[config.mk]
export PLATFORM = asap7
export DESIGN_NAME = control_unit
export DESIGN_NICKNAME = d
export VERILOG_FILES = /design/src/rtl/cpu_ctrl_pkg.sv /design/src/rtl/opcode_decode.sv /design/src/rtl/control_unit.sv
export SDC_FILE = /design/constraint.sdc
export NUM_CORES = 1
export LEC_CHECK = 0
export BUFFER_PORTS_ARGS = -buffer_cell BUFx2_ASAP7_75t_R
export CELL_PAD_IN_SITES_DETAIL_PLACEMENT = 0
export CELL_PAD_IN_SITES_GLOBAL_PLACEMENT = 1
export CORE_MARGIN = 0.5
export CORE_UTILIZATION = 32
export CORNER = TC
export DETAILED_ROUTE_END_ITERATION = 6
export GPL_ROUTABILITY_DRIVEN = 0
export HOLD_SLACK_MARGIN = 5.0
export PLACE_DENSITY_LB_ADDON = 0.2
export SKIP_CTS_REPAIR_TIMING = 1
export SKIP_LAST_GASP = 1
export SYNTH_ARGS = -nofsm -noshare
export SYNTH_HDL_FRONTEND = slang
export SYNTH_HIERARCHICAL = 1
export SYNTH_MINIMUM_KEEP_SIZE = 0
export SYNTH_SLANG_ARGS = --single-unit
[constraint.sdc]
# times in ps, capacitances in fF
create_clock -name clk -period 450 [get_ports clk]
set_input_delay 67.5 -clock clk [delete_from_list [all_inputs] [get_ports clk]]
set_output_delay 67.5 -clock clk [all_outputs]
set_load 2 [all_outputs]
[src/rtl/cpu_ctrl_pkg.sv]
// Shared definitions for the CPU control unit: opcodes, ALU select codes,
// FSM states and instruction classes.
package cpu_ctrl_pkg;

    typedef enum logic [3:0] {
        ST_RST,
        ST_T0,
        ST_T1,
        ST_T2,
        ST_T3,
        ST_T4,
        ST_T5,
        ST_T6,
        ST_T7,
        ST_HALT
    } state_t;

    typedef enum logic [3:0] {
        CLS_RTYPE,
        CLS_IMM,
        CLS_MULDIV,
        CLS_UNARY,
        CLS_LD,
        CLS_ST,
        CLS_NOP,
        CLS_HALT,
        CLS_ILLEGAL
    } op_class_t;

    localparam logic [4:0] OP_LD   = 5'b00000;
    localparam logic [4:0] OP_ST   = 5'b00010;
    localparam logic [4:0] OP_ADD  = 5'b00011;
    localparam logic [4:0] OP_SUB  = 5'b00100;
    localparam logic [4:0] OP_AND  = 5'b00101;
    localparam logic [4:0] OP_OR   = 5'b00110;
    localparam logic [4:0] OP_SHR  = 5'b00111;
    localparam logic [4:0] OP_SHL  = 5'b01000;
    localparam logic [4:0] OP_ROR  = 5'b01001;
    localparam logic [4:0] OP_ROL  = 5'b01010;
    localparam logic [4:0] OP_ADDI = 5'b01011;
    localparam logic [4:0] OP_ANDI = 5'b01100;
    localparam logic [4:0] OP_ORI  = 5'b01101;
    localparam logic [4:0] OP_MUL  = 5'b01110;
    localparam logic [4:0] OP_DIV  = 5'b01111;
    localparam logic [4:0] OP_NEG  = 5'b10000;
    localparam logic [4:0] OP_NOT  = 5'b10001;
    localparam logic [4:0] OP_NOP  = 5'b11000;
    localparam logic [4:0] OP_HALT = 5'b11001;

    localparam logic [4:0] ALU_NONE = 5'b00000;
    localparam logic [4:0] ALU_ADD  = 5'b00011;
    localparam logic [4:0] ALU_AND  = 5'b00101;
    localparam logic [4:0] ALU_OR   = 5'b00110;
    localparam logic [4:0] ALU_INC  = 5'b11111;

    // Immediate forms reuse the register-register ALU operation
    function automatic logic [4:0] imm_alu(input logic [4:0] op);
        case (op)
            OP_ADDI: return ALU_ADD;
            OP_ANDI: return ALU_AND;
            default: return ALU_OR;
        endcase
    endfunction

endpackage

[src/rtl/opcode_decode.sv]
// Maps a 5-bit opcode to its instruction class; undefined codes map to ILLEGAL.
module opcode_decode
    import cpu_ctrl_pkg::*;
(
    input  logic [4:0] opcode,
    output op_class_t  op_class
);

    always_comb begin
        op_class = CLS_ILLEGAL;
        case (opcode)
            OP_ADD, OP_SUB, OP_AND, OP_OR,
            OP_SHR, OP_SHL, OP_ROR, OP_ROL: op_class = CLS_RTYPE;
            OP_ADDI, OP_ANDI, OP_ORI:       op_class = CLS_IMM;
            OP_MUL, OP_DIV:                 op_class = CLS_MULDIV;
            OP_NEG, OP_NOT:                 op_class = CLS_UNARY;
            OP_LD:                          op_class = CLS_LD;
            OP_ST:                          op_class = CLS_ST;
            OP_NOP:                         op_class = CLS_NOP;
            OP_HALT:                        op_class = CLS_HALT;
            default:                        op_class = CLS_ILLEGAL;
        endcase
    end

endmodule

[src/rtl/control_unit.sv]
// Moore control unit: fetch T0-T2, class-specific execute T3-T7, HALT until clr.
// Control outputs decode from the state register and the latched opcode.
module control_unit
    import cpu_ctrl_pkg::*;
(
    input  logic        clk,
    input  logic        clr,
    input  logic [31:0] ir,
    input  logic        mem_done,
    input  logic        stop,
    output logic        pc_out,
    output logic        pc_in,
    output logic        mar_in,
    output logic        mdr_in,
    output logic        mdr_out,
    output logic        ir_in,
    output logic        y_in,
    output logic        z_in,
    output logic        zlow_out,
    output logic        zhi_out,
    output logic        hi_in,
    output logic        lo_in,
    output logic        c_out,
    output logic        gra,
    output logic        grb,
    output logic        grc,
    output logic        r_in,
    output logic        r_out,
    output logic        ba_out,
    output logic        read,
    output logic        write,
    output logic [4:0]  alu_select,
    output logic        run,
    output logic        illegal
);

    state_t     state;
    logic [4:0] opcode;
    logic [4:0] dec_op;
    op_class_t  op_class;
    state_t     end_state;
    logic       unused_ir;

    assign unused_ir = ^ir[26:0];

    // In T2 the instruction is still on ir; afterwards only the latched copy counts
    assign dec_op    = (state == ST_T2) ? ir[31:27] : opcode;
    assign end_state = stop ? ST_HALT : ST_T0;

    opcode_decode u_decode (
        .opcode   (dec_op),
        .op_class (op_class)
    );

    always_ff @(posedge clk) begin
        if (clr) begin
            state   <= ST_RST;
            opcode  <= '0;
            illegal <= 1'b0;
        end else begin
            illegal <= (state == ST_T2) && (op_class == CLS_ILLEGAL);
            if (state == ST_T2)
                opcode <= ir[31:27];
            case (state)
                ST_RST: state <= ST_T0;
                ST_T0:  state <= ST_T1;
                ST_T1:  if (mem_done) state <= ST_T2;
                ST_T2: begin
                    case (op_class)
                        CLS_NOP, CLS_ILLEGAL: state <= end_state;
                        CLS_HALT:             state <= ST_HALT;
                        default:              state <= ST_T3;
                    endcase
                end
                ST_T3:  state <= ST_T4;
                ST_T4:  state <= (op_class == CLS_UNARY) ? end_state : ST_T5;
                ST_T5: begin
                    if (op_class == CLS_RTYPE || op_class == CLS_IMM)
                        state <= end_state;
                    else
                        state <= ST_T6;
                end
                ST_T6: begin
                    if (op_class == CLS_MULDIV)
                        state <= end_state;
                    else if (op_class == CLS_ST || mem_done)
                        state <= ST_T7;
                end
                ST_T7: begin
                    if (op_class == CLS_LD || mem_done)
                        state <= end_state;
                end
                ST_HALT: state <= ST_HALT;
                default: state <= ST_RST;
            endcase
        end
    end

    always_comb begin
        pc_out = 1'b0; pc_in = 1'b0; mar_in = 1'b0; mdr_in = 1'b0;
        mdr_out = 1'b0; ir_in = 1'b0; y_in = 1'b0; z_in = 1'b0;
        zlow_out = 1'b0; zhi_out = 1'b0; hi_in = 1'b0; lo_in = 1'b0;
        c_out = 1'b0; gra = 1'b0; grb = 1'b0; grc = 1'b0;
        r_in = 1'b0; r_out = 1'b0; ba_out = 1'b0; read = 1'b0; write = 1'b0;
        alu_select = ALU_NONE;
        run = (state != ST_RST) && (state != ST_HALT);
        case (state)
            ST_T0: begin pc_out = 1'b1; mar_in = 1'b1; z_in = 1'b1; alu_select = ALU_INC; end
            ST_T1: begin zlow_out = 1'b1; pc_in = 1'b1; read = 1'b1; mdr_in = 1'b1; end
            ST_T2: begin mdr_out = 1'b1; ir_in = 1'b1; end
            ST_T3: begin
                case (op_class)
                    CLS_RTYPE, CLS_IMM: begin grb = 1'b1; r_out = 1'b1; y_in = 1'b1; end
                    CLS_MULDIV:         begin gra = 1'b1; r_out = 1'b1; y_in = 1'b1; end
                    CLS_UNARY: begin
                        grb = 1'b1; r_out = 1'b1; z_in = 1'b1; alu_select = opcode;
                    end
                    CLS_LD, CLS_ST:     begin grb = 1'b1; ba_out = 1'b1; y_in = 1'b1; end
                    default: ;
                endcase
            end
            ST_T4: begin
                case (op_class)
                    CLS_RTYPE: begin grc = 1'b1; r_out = 1'b1; z_in = 1'b1; alu_select = opcode; end
                    CLS_IMM:   begin c_out = 1'b1; z_in = 1'b1; alu_select = imm_alu(opcode); end
                    CLS_MULDIV: begin grb = 1'b1; r_out = 1'b1; z_in = 1'b1; alu_select = opcode; end
                    CLS_UNARY: begin zlow_out = 1'b1; gra = 1'b1; r_in = 1'b1; end
                    CLS_LD, CLS_ST: begin c_out = 1'b1; z_in = 1'b1; alu_select = ALU_ADD; end
                    default: ;
                endcase
            end
            ST_T5: begin
                case (op_class)
                    CLS_RTYPE, CLS_IMM: begin zlow_out = 1'b1; gra = 1'b1; r_in = 1'b1; end
                    CLS_MULDIV:         begin zlow_out = 1'b1; lo_in = 1'b1; end
                    CLS_LD, CLS_ST:     begin zlow_out = 1'b1; mar_in = 1'b1; end
                    default: ;
                endcase
            end
            ST_T6: begin
                case (op_class)
                    CLS_MULDIV: begin zhi_out = 1'b1; hi_in = 1'b1; end
                    CLS_LD:     begin read = 1'b1; mdr_in = 1'b1; end
                    CLS_ST:     begin gra = 1'b1; r_out = 1'b1; mdr_in = 1'b1; end
                    default: ;
                endcase
            end
            ST_T7: begin
                case (op_class)
                    CLS_LD:  begin mdr_out = 1'b1; gra = 1'b1; r_in = 1'b1; end
                    CLS_ST:  write = 1'b1;
                    default: ;
                endcase
            end
            default: ;
        endcase
    end

endmodule

; Word-level counts from Yosys, hierarchy flattened
; Memories as Yosys holds them, arrays and structs flattened.
; Index checks and enable logic that the tools add are counted.
[word_totals]
ff_bits = 10
mem_bits_ro = 128
inputBits = 36
out_inout_bits = 28
word_cells = 90
mem_count = 1
[mem_list]
columns = name, depth, word_bits, read_ports, rd_ports_with_merged_regs, wr, line
row1 = (no name shown), 32, 4, 1, 0, 0, opcode_decode.sv:11  ; case (opcode)
[classes]
n_eq_ne = 23
mux = 46
reduce_logical = 17
[op_table]
columns = cell, count
row1 = $pmux W4 S10, 1
row2 = $eq A4 B3 Y1 const B, 8
row3 = $pmux W5 S3, 2
row4 = $mux W4, 7
row5 = $mux W1, 22
row6 = $eq A4 B2 Y1 const B, 4
row7 = $eq A4 B4 Y1 const B, 3
row8 = $pmux W1 S3, 4
row9 = $eq A5 B4 Y1 const B, 2
row10 = $mux W5, 2
row11 = $pmux W1 S2, 5
row12 = $reduce_or A5 Y1, 2
row13 = $eq A4 B1 Y1 const B, 2
row14 = $logic_not A4 Y1, 2
row15 = $pmux W4 S2, 1
row16 = $reduce_or A2 Y1, 4
row17 = $pmux W3 S2, 1
row18 = $pmux W1 S5, 1
row19 = $ne A2 B2 Y1 const B, 2
row20 = $ne A4 B4 Y1 const B, 1
row21 = $reduce_bool A4 Y1, 1
row22 = $reduce_or A4 Y1, 1
row23 = $logic_or A1 B1 Y1, 3
row24 = $ne A3 B3 Y1 const B, 1
row25 = other kinds (3), 4

; Logic depth before layout (Yosys ltp)
; Gate-level depths: netlist (run 1).
; An unclocked memory read counts as a cell.
[depth]
word_depth = 8
depth_mapped = 16
ltp_nobuf = 14

; Cells and area by module
; Netlist (run 1), hierarchy kept.
[by_module_without_submodules]
columns = module, instances, cells_per_inst, area_per_inst_um2, seq_area_each_um2
row1 = control_unit, 1, 155, 16.825, 2.916
row2 = opcode_decode, 1, 17, 1.589, 0.000

; Least setup slack after synthesis (run 1)
; OpenSTA, ideal clock, no wires.
[synth_timing]
path_kind = reg-to-output
start = reg state[1]
end = out gra
t_arrival_ps = 454.3
required_time_ps = 382.5
slack_ps = -71.8
path_stages_with_launch = 14
n_path_buf = 2
path_cell_list = DFFHQNx1 > BUFx3 > OR4x2 > INVx3 > BUFx12f > AO21x2 > NOR2x2 > OA211x2 > AO221x1 > AND2x2 > AND3x1 > AO21x1 > AO21x2 > OR3x1
[synth_between]
elab_chain_len = 7
elab_cells_between_ends = 21
classes_between = 11 x eq/ne / 7 x mux / 2 x reduce/logical / 1 x memory
[synth_lines]
columns = item, line
row1 = from (decl), control_unit.sv:37  ; state_t state;
row2 = from (signal assigned), control_unit.sv:70  ; CLS_NOP, CLS_ILLEGAL: state <= end_state;
row3 = from (signal assigned), control_unit.sv:76  ; ST_T4: state <= (op_class == CLS_UNARY) ? end_state : ST_T5;
row4 = from (signal assigned), control_unit.sv:79  ; state <= end_state;
row5 = $eq A4 B2 Y1 (*), control_unit.sv:47  ; assign dec_op = (state == ST_T2) ? ir[31:27] : opcode;
row6 = $mux W5 (*), -
row7 = named net dec_op[1], control_unit.sv:39  ; logic [4:0] dec_op;
row8 = $mem_v2 Z32 W4 (*), -
row9 = named net op_class[0], control_unit.sv:40  ; op_class_t op_class;
row10 = $eq A4 B1 Y1 or $logic_not A4 Y1 (tied branches), control_unit.sv:133  ; case (op_class)
row11 = $reduce_or A2 Y1, -
row12 = $mux W1, control_unit.sv:133
row13 = $pmux W1 S5 (*), control_unit.sv:107  ; case (state)
row14 = to (decl), control_unit.sv:24  ; output logic gra,
; The timed path passes the listed nets; every way through them passes the cells marked *.

; Final worst setup path (run 1)
[layout_timing]
start = reg state[2]
end = out alu_select[1]
[layout_between]
elab_chain_len = 7
elab_cells_between_ends = 17
classes_between = 9 x eq/ne / 4 x mux / 3 x reduce/logical / 1 x memory
[layout_lines]
columns = item, line
row1 = $eq A4 B2 Y1 (*), control_unit.sv:47
row2 = $mux W5 (*), -
row3 = named net dec_op[1], control_unit.sv:39
row4 = $mem_v2 Z32 W4 (*), -
row5 = named net op_class[3], control_unit.sv:40
row6 = $eq A4 B2 Y1 (tied with other cells), control_unit.sv:123  ; case (op_class)
row7 = $reduce_or A2 Y1 (no line), -
row8 = $pmux W5 S3, control_unit.sv:123
row9 = $pmux W5 S3 (*), control_unit.sv:107
row10 = to (decl), control_unit.sv:32  ; output logic [4:0] alu_select,
; Marks and branches as above.

==> flow_summary.yaml, run 1 <==
logic_synthesis:
  synthCells: 172
  ys_ff_latch: 10
  synth_top_area_share_pct: 15.84
  yosysSeqAreaShare_pct: 15.84
  synth_cell_types: 39
  synth_warnings: 33
  yosys-top-cells-area: "DFFHQNx1, AND2x2, AND3x1, AO21x1, INVx1"
  synth_top_area_cell: "DFFHQNx1"
  syn_area_um2: 18.42
  synth_fp_nets: 208
  avgSynthCellArea_um2: 0.1071
  ys.flop_type: "DFFHQNx1"
  ys_async_sr_fraction_pct: 0
routing:
  drt_iter0_markers: 57
  num_vias: 1877
  totalWireLength_um: 483
  drtPass1Iterations: 3
  avgRoutedWirePerCell_um: 1.637
  avgViaCountPerCell: 6.363
  ant_nets: 0
  drcViolationCount: 0
place:
  pre_cts_ws_ps: -43.19
  io_buffers: 36
  detailed_place.area_um2: 24.39
  hpwlAfterDp_um: 386.1
clock_network:
  tritoncts: "done"
  cts_max_path_buffers: 2
  clkTransAtPathRegs_ps: 20
  cts-buffers-inserted: 3
  clockRootBuffer: "BUFx2"
  cts.sinks: 10
  clock_latency_ps: 40
  htreeDepth: 1
final_layout:
  final_cell_mix: "BUFx3, BUFx2, INVx1, AND2x2, AND3x1"
  drive_gt1_share_pct: 58.09
  diodes: 0
  fin_nets: 278
  post-route-util_pct: 47.32
  syn2layout_area_growth_pct: 40.61
  seq_area_um2: 2.916
  final_common_cell: "BUFx3"
  multi_input_area_um2: 13.38
  final_area_um2: 25.89
  fillers: 353
setup_path:
  worstPathMaxFanout: 7
  setup.worst_path.class: "flip-flop to primary output"
  crit_required_ps: 383
  arrival_ps: 472
  cp_top_family: "simple AND/OR/NAND/NOR gates"
  max_stage_delay_ps: 62
  cp-end-kind: "primary output"
  critPathSlowestCell: "DFFHQNx1"
  critical_path.cell_chain: "INVx3 > OR4x2 > INVx3 > NOR2x1 > AO21x2 > OR5x1 > OAI21x1 > NOR2x2 > AND5x1 > AND2x2 > NOR2x2 > NOR2x1 > OR3x1 > BUFx2"
  cp-start-kind: "flip-flop"
  path_buf_inv: 3
timing:
  fin_crit_sh_pct: 119.9
  setup_viol: 27
  fin_crit_ps: 539.7
  hold-worst-slack_ps: 56.33
  finalMaxSlewViolations: 0
  worst_slack_ps: -89.67
  relSlewSlack_pct: 79.79
  clock.fmax_mhz: 1853
  rsz0062_at_grt: "true"
  finalClockSkew_ps: 2.928
  tightestPinTransition_ps: 64.66
  hold_viol_final: 0
floorplan:
  die_h_um: 8.585
  die_x_um: 8.585
  fp-row-count: 27
  dieArea_um2: 73.70
  boundaryPins: 64
  start_util_pct: 33.65
  core_um2: 54.72
global_routing:
  gr-total-overflow: 0
  grt_max_degree: 14
  grt_pass1_wl_um: 767
  grt_pass1_vias: 1764
  grt_usage_pct: 7.849
power:
  ir_drop_mv: 2.454
  power_uw: 343.2
  pwr_density_cell_mw_per_mm2: 13250
  p_leak_uw: 0.03081
status:
  status: "complete, but fails checks"
  violations: "negative setup slack"
hold_path:
  hp-class: "input pin to flip-flop"
run:
  cap_violations: 0
==> cell families after synthesis <==
group | after synthesis | share of synthesized area [%]
AND/OR/NAND/NOR | 81 | 42.60
AO/OA/AOI/OAI | 46 | 28.42
flip-flops | 10 | 15.84
buffers and inverters | 35 | 13.14
==> cell usage after synthesis, types with 3 or more instances <==
| cell type | count |
|---|---|
| INVx1 | 21 |
| AND2x2 | 19 |
| AND3x1 | 15 |
| AO21x1 | 11 |
| DFFHQNx1 | 10 |
| OR3x1 | 8 |
| NOR2x1 | 7 |
| AO21x2 | 6 |
| NAND2x1 | 6 |
| AOI21x1 | 5 |
| OA211x2 | 5 |
| OA21x2 | 5 |
| BUFx6f | 4 |
| OAI21x1 | 4 |
| OR2x2 | 4 |
| OR4x1 | 4 |
| AO221x1 | 3 |
| BUFx3 | 3 |
| INVx2 | 3 |
| NOR2x2 | 3 |
==> layer usage <==
metal	up-vias	track usage [%]	wire length (um)
M4	25	1.374	32
M6	0	0	0
M3	102	15.79	242
M5	0	2.128	13
M1	743	-	-
M7	-	0	0
M2	1007	18.40	195
==> path summary, 6_finish.rpt <==
| check | startpoint | to | slack, ps | depth (start not counted) |
|---|---|---|---|---|
| max | state[2] | alu_select[1] | -90 | 14 |
| min | clr | state[0] | 56 | 3 |
| max reg2reg | state[2] | state[1] | -40 | 14 |
| min reg2reg | state[2] | state[0] | 105 | 3 |
==> sequential cells by signal, indices dropped and copies added (netlist names) <==
signal,count
illegal,1
opcode,5
state,4
==> layout make-up <==
type                    count  area share (%)
flip-flops and latches     10           11.26
inverters                  26           4.899
repair buffers             74           24.77
well taps                  54           6.081
clock buffers               4           1.295
multi-input cells         127           51.69
==> per-stage QoR <==
stage,setup TNS [ps],std cells
2_1_floorplan,-666.0,172
3_3_place_gp,-569.8,284
3_5_place_dp,-677.3,284
4_1_cts,-1765,288
5_1_grt,-1909,295
6_report,-1609,295
==> worst reg2reg max path, stage delays in order, from the launching register on <==
cell      delay [ps]
DFFHQNx1          62
INVx3             10
OR4x2             57
INVx3             21
AO21x2            35
NOR2x2            19
OA211x2           37
AO221x2           44
BUFx3             27
NOR2x1            16
AND3x2            36
OA211x2           33
AOI211x1          15
OR4x1             41
OA211x2           35
==> report_power, final <==
part / total, uW / internal (uW) / switching (uW) / leakage (uW)
clock network: 20.1 / 10.9 / 9.26 / 0.000341
registers: 40.1 / 36.1 / 4.00 / 0.00221
logic: 283 / 144 / 139 / 0.0283
total: 343 / 191 / 152 / 0.0308
Power figures use the tool's default switching activity.
==> run 2: changes to the inputs <==
CORE_UTILIZATION = 28   (was 32)
SYNTH_HIERARCHICAL = default   (was 1)
SYNTH_MINIMUM_KEEP_SIZE = default   (was 0)
clock period = 500 ps   (was 450 ps; I/O delays follow)
==> run 2 against run 1 <==
Compared with the run above:
- the flow now finishes without violations
- design area up 0.62%
- register-to-register slack better by 190 ps
- utilization down 13 points
- global-route usage down 0.23 points
- worst setup slack better by 100 ps
- clock power down 10%
- cell count down 0.68%
- first-iteration DRC count down 44%
- sequential power up 13%
- non-clock buffer count down 33
- worst hold slack worse by 9.7 ps
- largest power group unchanged
- highest routed layer unchanged
==> flow_summary.yaml, run 2 <==
logic_synthesis:
  avgSynthCellArea_um2: 0.1109
  synthAdderAreaFrac_pct: 0
  yosys-top-cells-area: "DFFHQNx1, AND2x2, AO21x1, AO31x2, AND3x1"
  synthSimpleGateAreaFrac_pct: 41.37
  synth_cell_types: 37
  yosysSeqAreaShare_pct: 13.28
  synth_xor_area_share_pct: 1.527
  synth_top_area_cell: "DFFHQNx1"
  ys_ff_latch: 10
  ys_async_sr_fraction_pct: 0
  synthCells: 198
  synth_comb_area_leader: "simple AND/OR/NAND/NOR gates"
  synth_warnings: 1
  synth_most_common_cell: "INVx1"
  syn_area_um2: 21.96
  netlist_top_cells_count: "INVx1, AND2x2, AO21x1"
  ys.flop_type: "DFFHQNx1"
  synth_top_area_share_pct: 13.28
  synth-compound-area-share_pct: 33.86
  synth_fp_nets: 234
floorplan:
  boundaryPins: 64
  fp-row-count: 32
  core_um2: 76.05
  start_util_pct: 28.87
  die_x_um: 9.855
  die_h_um: 9.855
  dieArea_um2: 97.12
final_layout:
  fin_nets: 266
  fillers: 420
  final_common_cell: "BUFx2"
  largest_register_ffs: 5
  syn2layout_area_growth_pct: 18.66
  layoutNonFillerInstCount: 293
  regMostFlops: "opcode"
  final_cell_mix: "BUFx2, INVx1, AND2x2, AO21x1, AND3x1"
  drive_gt1_share_pct: 45.85
  reg_top3: "opcode: 5 flops, state: 4 flops, illegal: 1 flops"
  diodes: 0
routing:
  wl_m3_um: 300
  avgRoutedWirePerCell_um: 2.041
  avgViaCountPerCell: 6.829
  wl_m2_um: 247
  totalWireLength_um: 598
  route.m4.wl_um: 43
  drtPass1Iterations: 4
  ant_nets: 0
  num_vias: 2001
  drt_iter0_markers: 32
  drcViolationCount: 0
global_routing:
  grt_pass1_vias: 1867
  gr-total-overflow: 0
  grt_pass1_wl_um: 942
  grt_usage_pct: 7.619
  grt_max_degree: 25
clock_network:
  htreeDepth: 1
  tritoncts: "done"
  clock_latency_ps: 39
  cts.sinks: 10
  clockRootBuffer: "BUFx2"
  cts_max_path_buffers: 2
  clkTransAtPathRegs_ps: 21
  cts-buffers-inserted: 3
setup_path:
  crit_required_ps: 425
  arrival_ps: 411
  cp-end-kind: "primary output"
  worstPathMaxFanout: 10
  setup.worst_path.class: "flip-flop to primary output"
  cp-start-kind: "flip-flop"
hold_path:
  hp-class: "input pin to flip-flop"
place:
  dp_cells: 289
  io_buffers: 36
  hpwlAfterDp_um: 491.1
timing:
  setup-tns-final_ps: 0
  finalMaxSlewViolations: 0
  setup_viol: 0
  fin_crit_sh_pct: 97.25
  hold_viol_final: 0
  tightestPinTransition_ps: 104.1
  clock.fmax_mhz: 2057
  finalClockSkew_ps: 2.499
  relSlewSlack_pct: 67.48
  rsz0062_at_grt: "false"
  fin_crit_ps: 486.2
run:
  cap_violations: 0
power:
  p_leak_uw: 0.02584
  power_uw: 277.1
  pwr_density_cell_mw_per_mm2: 10630
  ir_drop_mv: 1.656
status:
  status: "finished, final reports clean"
## run 2: final cells by class
class | instances | area, um^2 | area share (%)
Multi-Input combinational cell | 153 | 16.85 | 64.69
Timing Repair Buffer | 41 | 3.120 | 11.98
Sequential cell | 10 | 2.931 | 11.25
Tap cell | 64 | 1.866 | 7.163
Inverter | 21 | 0.9477 | 3.637
Clock buffer | 4 | 0.3353 | 1.287
## run 2: kinds of logic (layout without fill, tap and decap cells)
family / count (synthesis) / in the layout
AOI/OAI and AO/OA: 56 / 56
xor gates and xnor gates: 2 / 2
buffers and inverters: 35 / 66
DFF: 10 / 10
and+or+nand+nor: 95 / 95
## run 2: power by group
group          total (uW)  internal, uW  switching (uW)  leakage, uW
clock                18.0          9.77            8.24     0.000341
sequential           45.2          34.3            10.9      0.00227
combinational         214          94.5             119       0.0232
## run 2: metrics by stage
| step | setup WS (ps) | instance area, um^2 | utilization [%] | hold slack [ps] |
|---|---|---|---|---|
| 4_1_cts | 9.847 | 26.04 | 34.24 | 45.71 |
| 3_5_place_dp | 56.00 | 25.70 | 33.80 | 91.62 |
| 3_3_place_gp | 54.05 | 25.70 | 33.80 | 91.02 |
| 2_1_floorplan | 110.7 | 21.96 | - | 72.41 |
| 5_1_grt | 2.293 | 26.05 | 34.26 | 44.76 |
| 6_report | 13.75 | 26.05 | 34.26 | 46.58 |
## run 2: layer usage
metal / part of all wire [%] / GRT usage [%]
M2: 41 / 17.94
M3: 50 / 15.86
M4: 7.2 / 1.669
M5: 1.2 / 1.084
M6: 0 / 0
M7: 0 / 0
## run 2: worst max-delay path: stages (launching register included)
cell and delay (ps):
DFFHQNx1 64, BUFx3 33, AND2x4 31, AND4x1 48, NOR2x1 38, AND2x2 33, OA211x2 45, AO21x1 26
AO221x1 28, BUFx2 22
## run 2: path summary, 6_finish.rpt
check	start	end	slack, ps	cells past startpoint
setup / recovery	state[3]	alu_select[0]	14	9
hold / removal	clr	opcode[3]	47	2
setup reg to reg	state[2]	state[0]	148	8
hold reg to reg	opcode[0]	opcode[0]	114	3
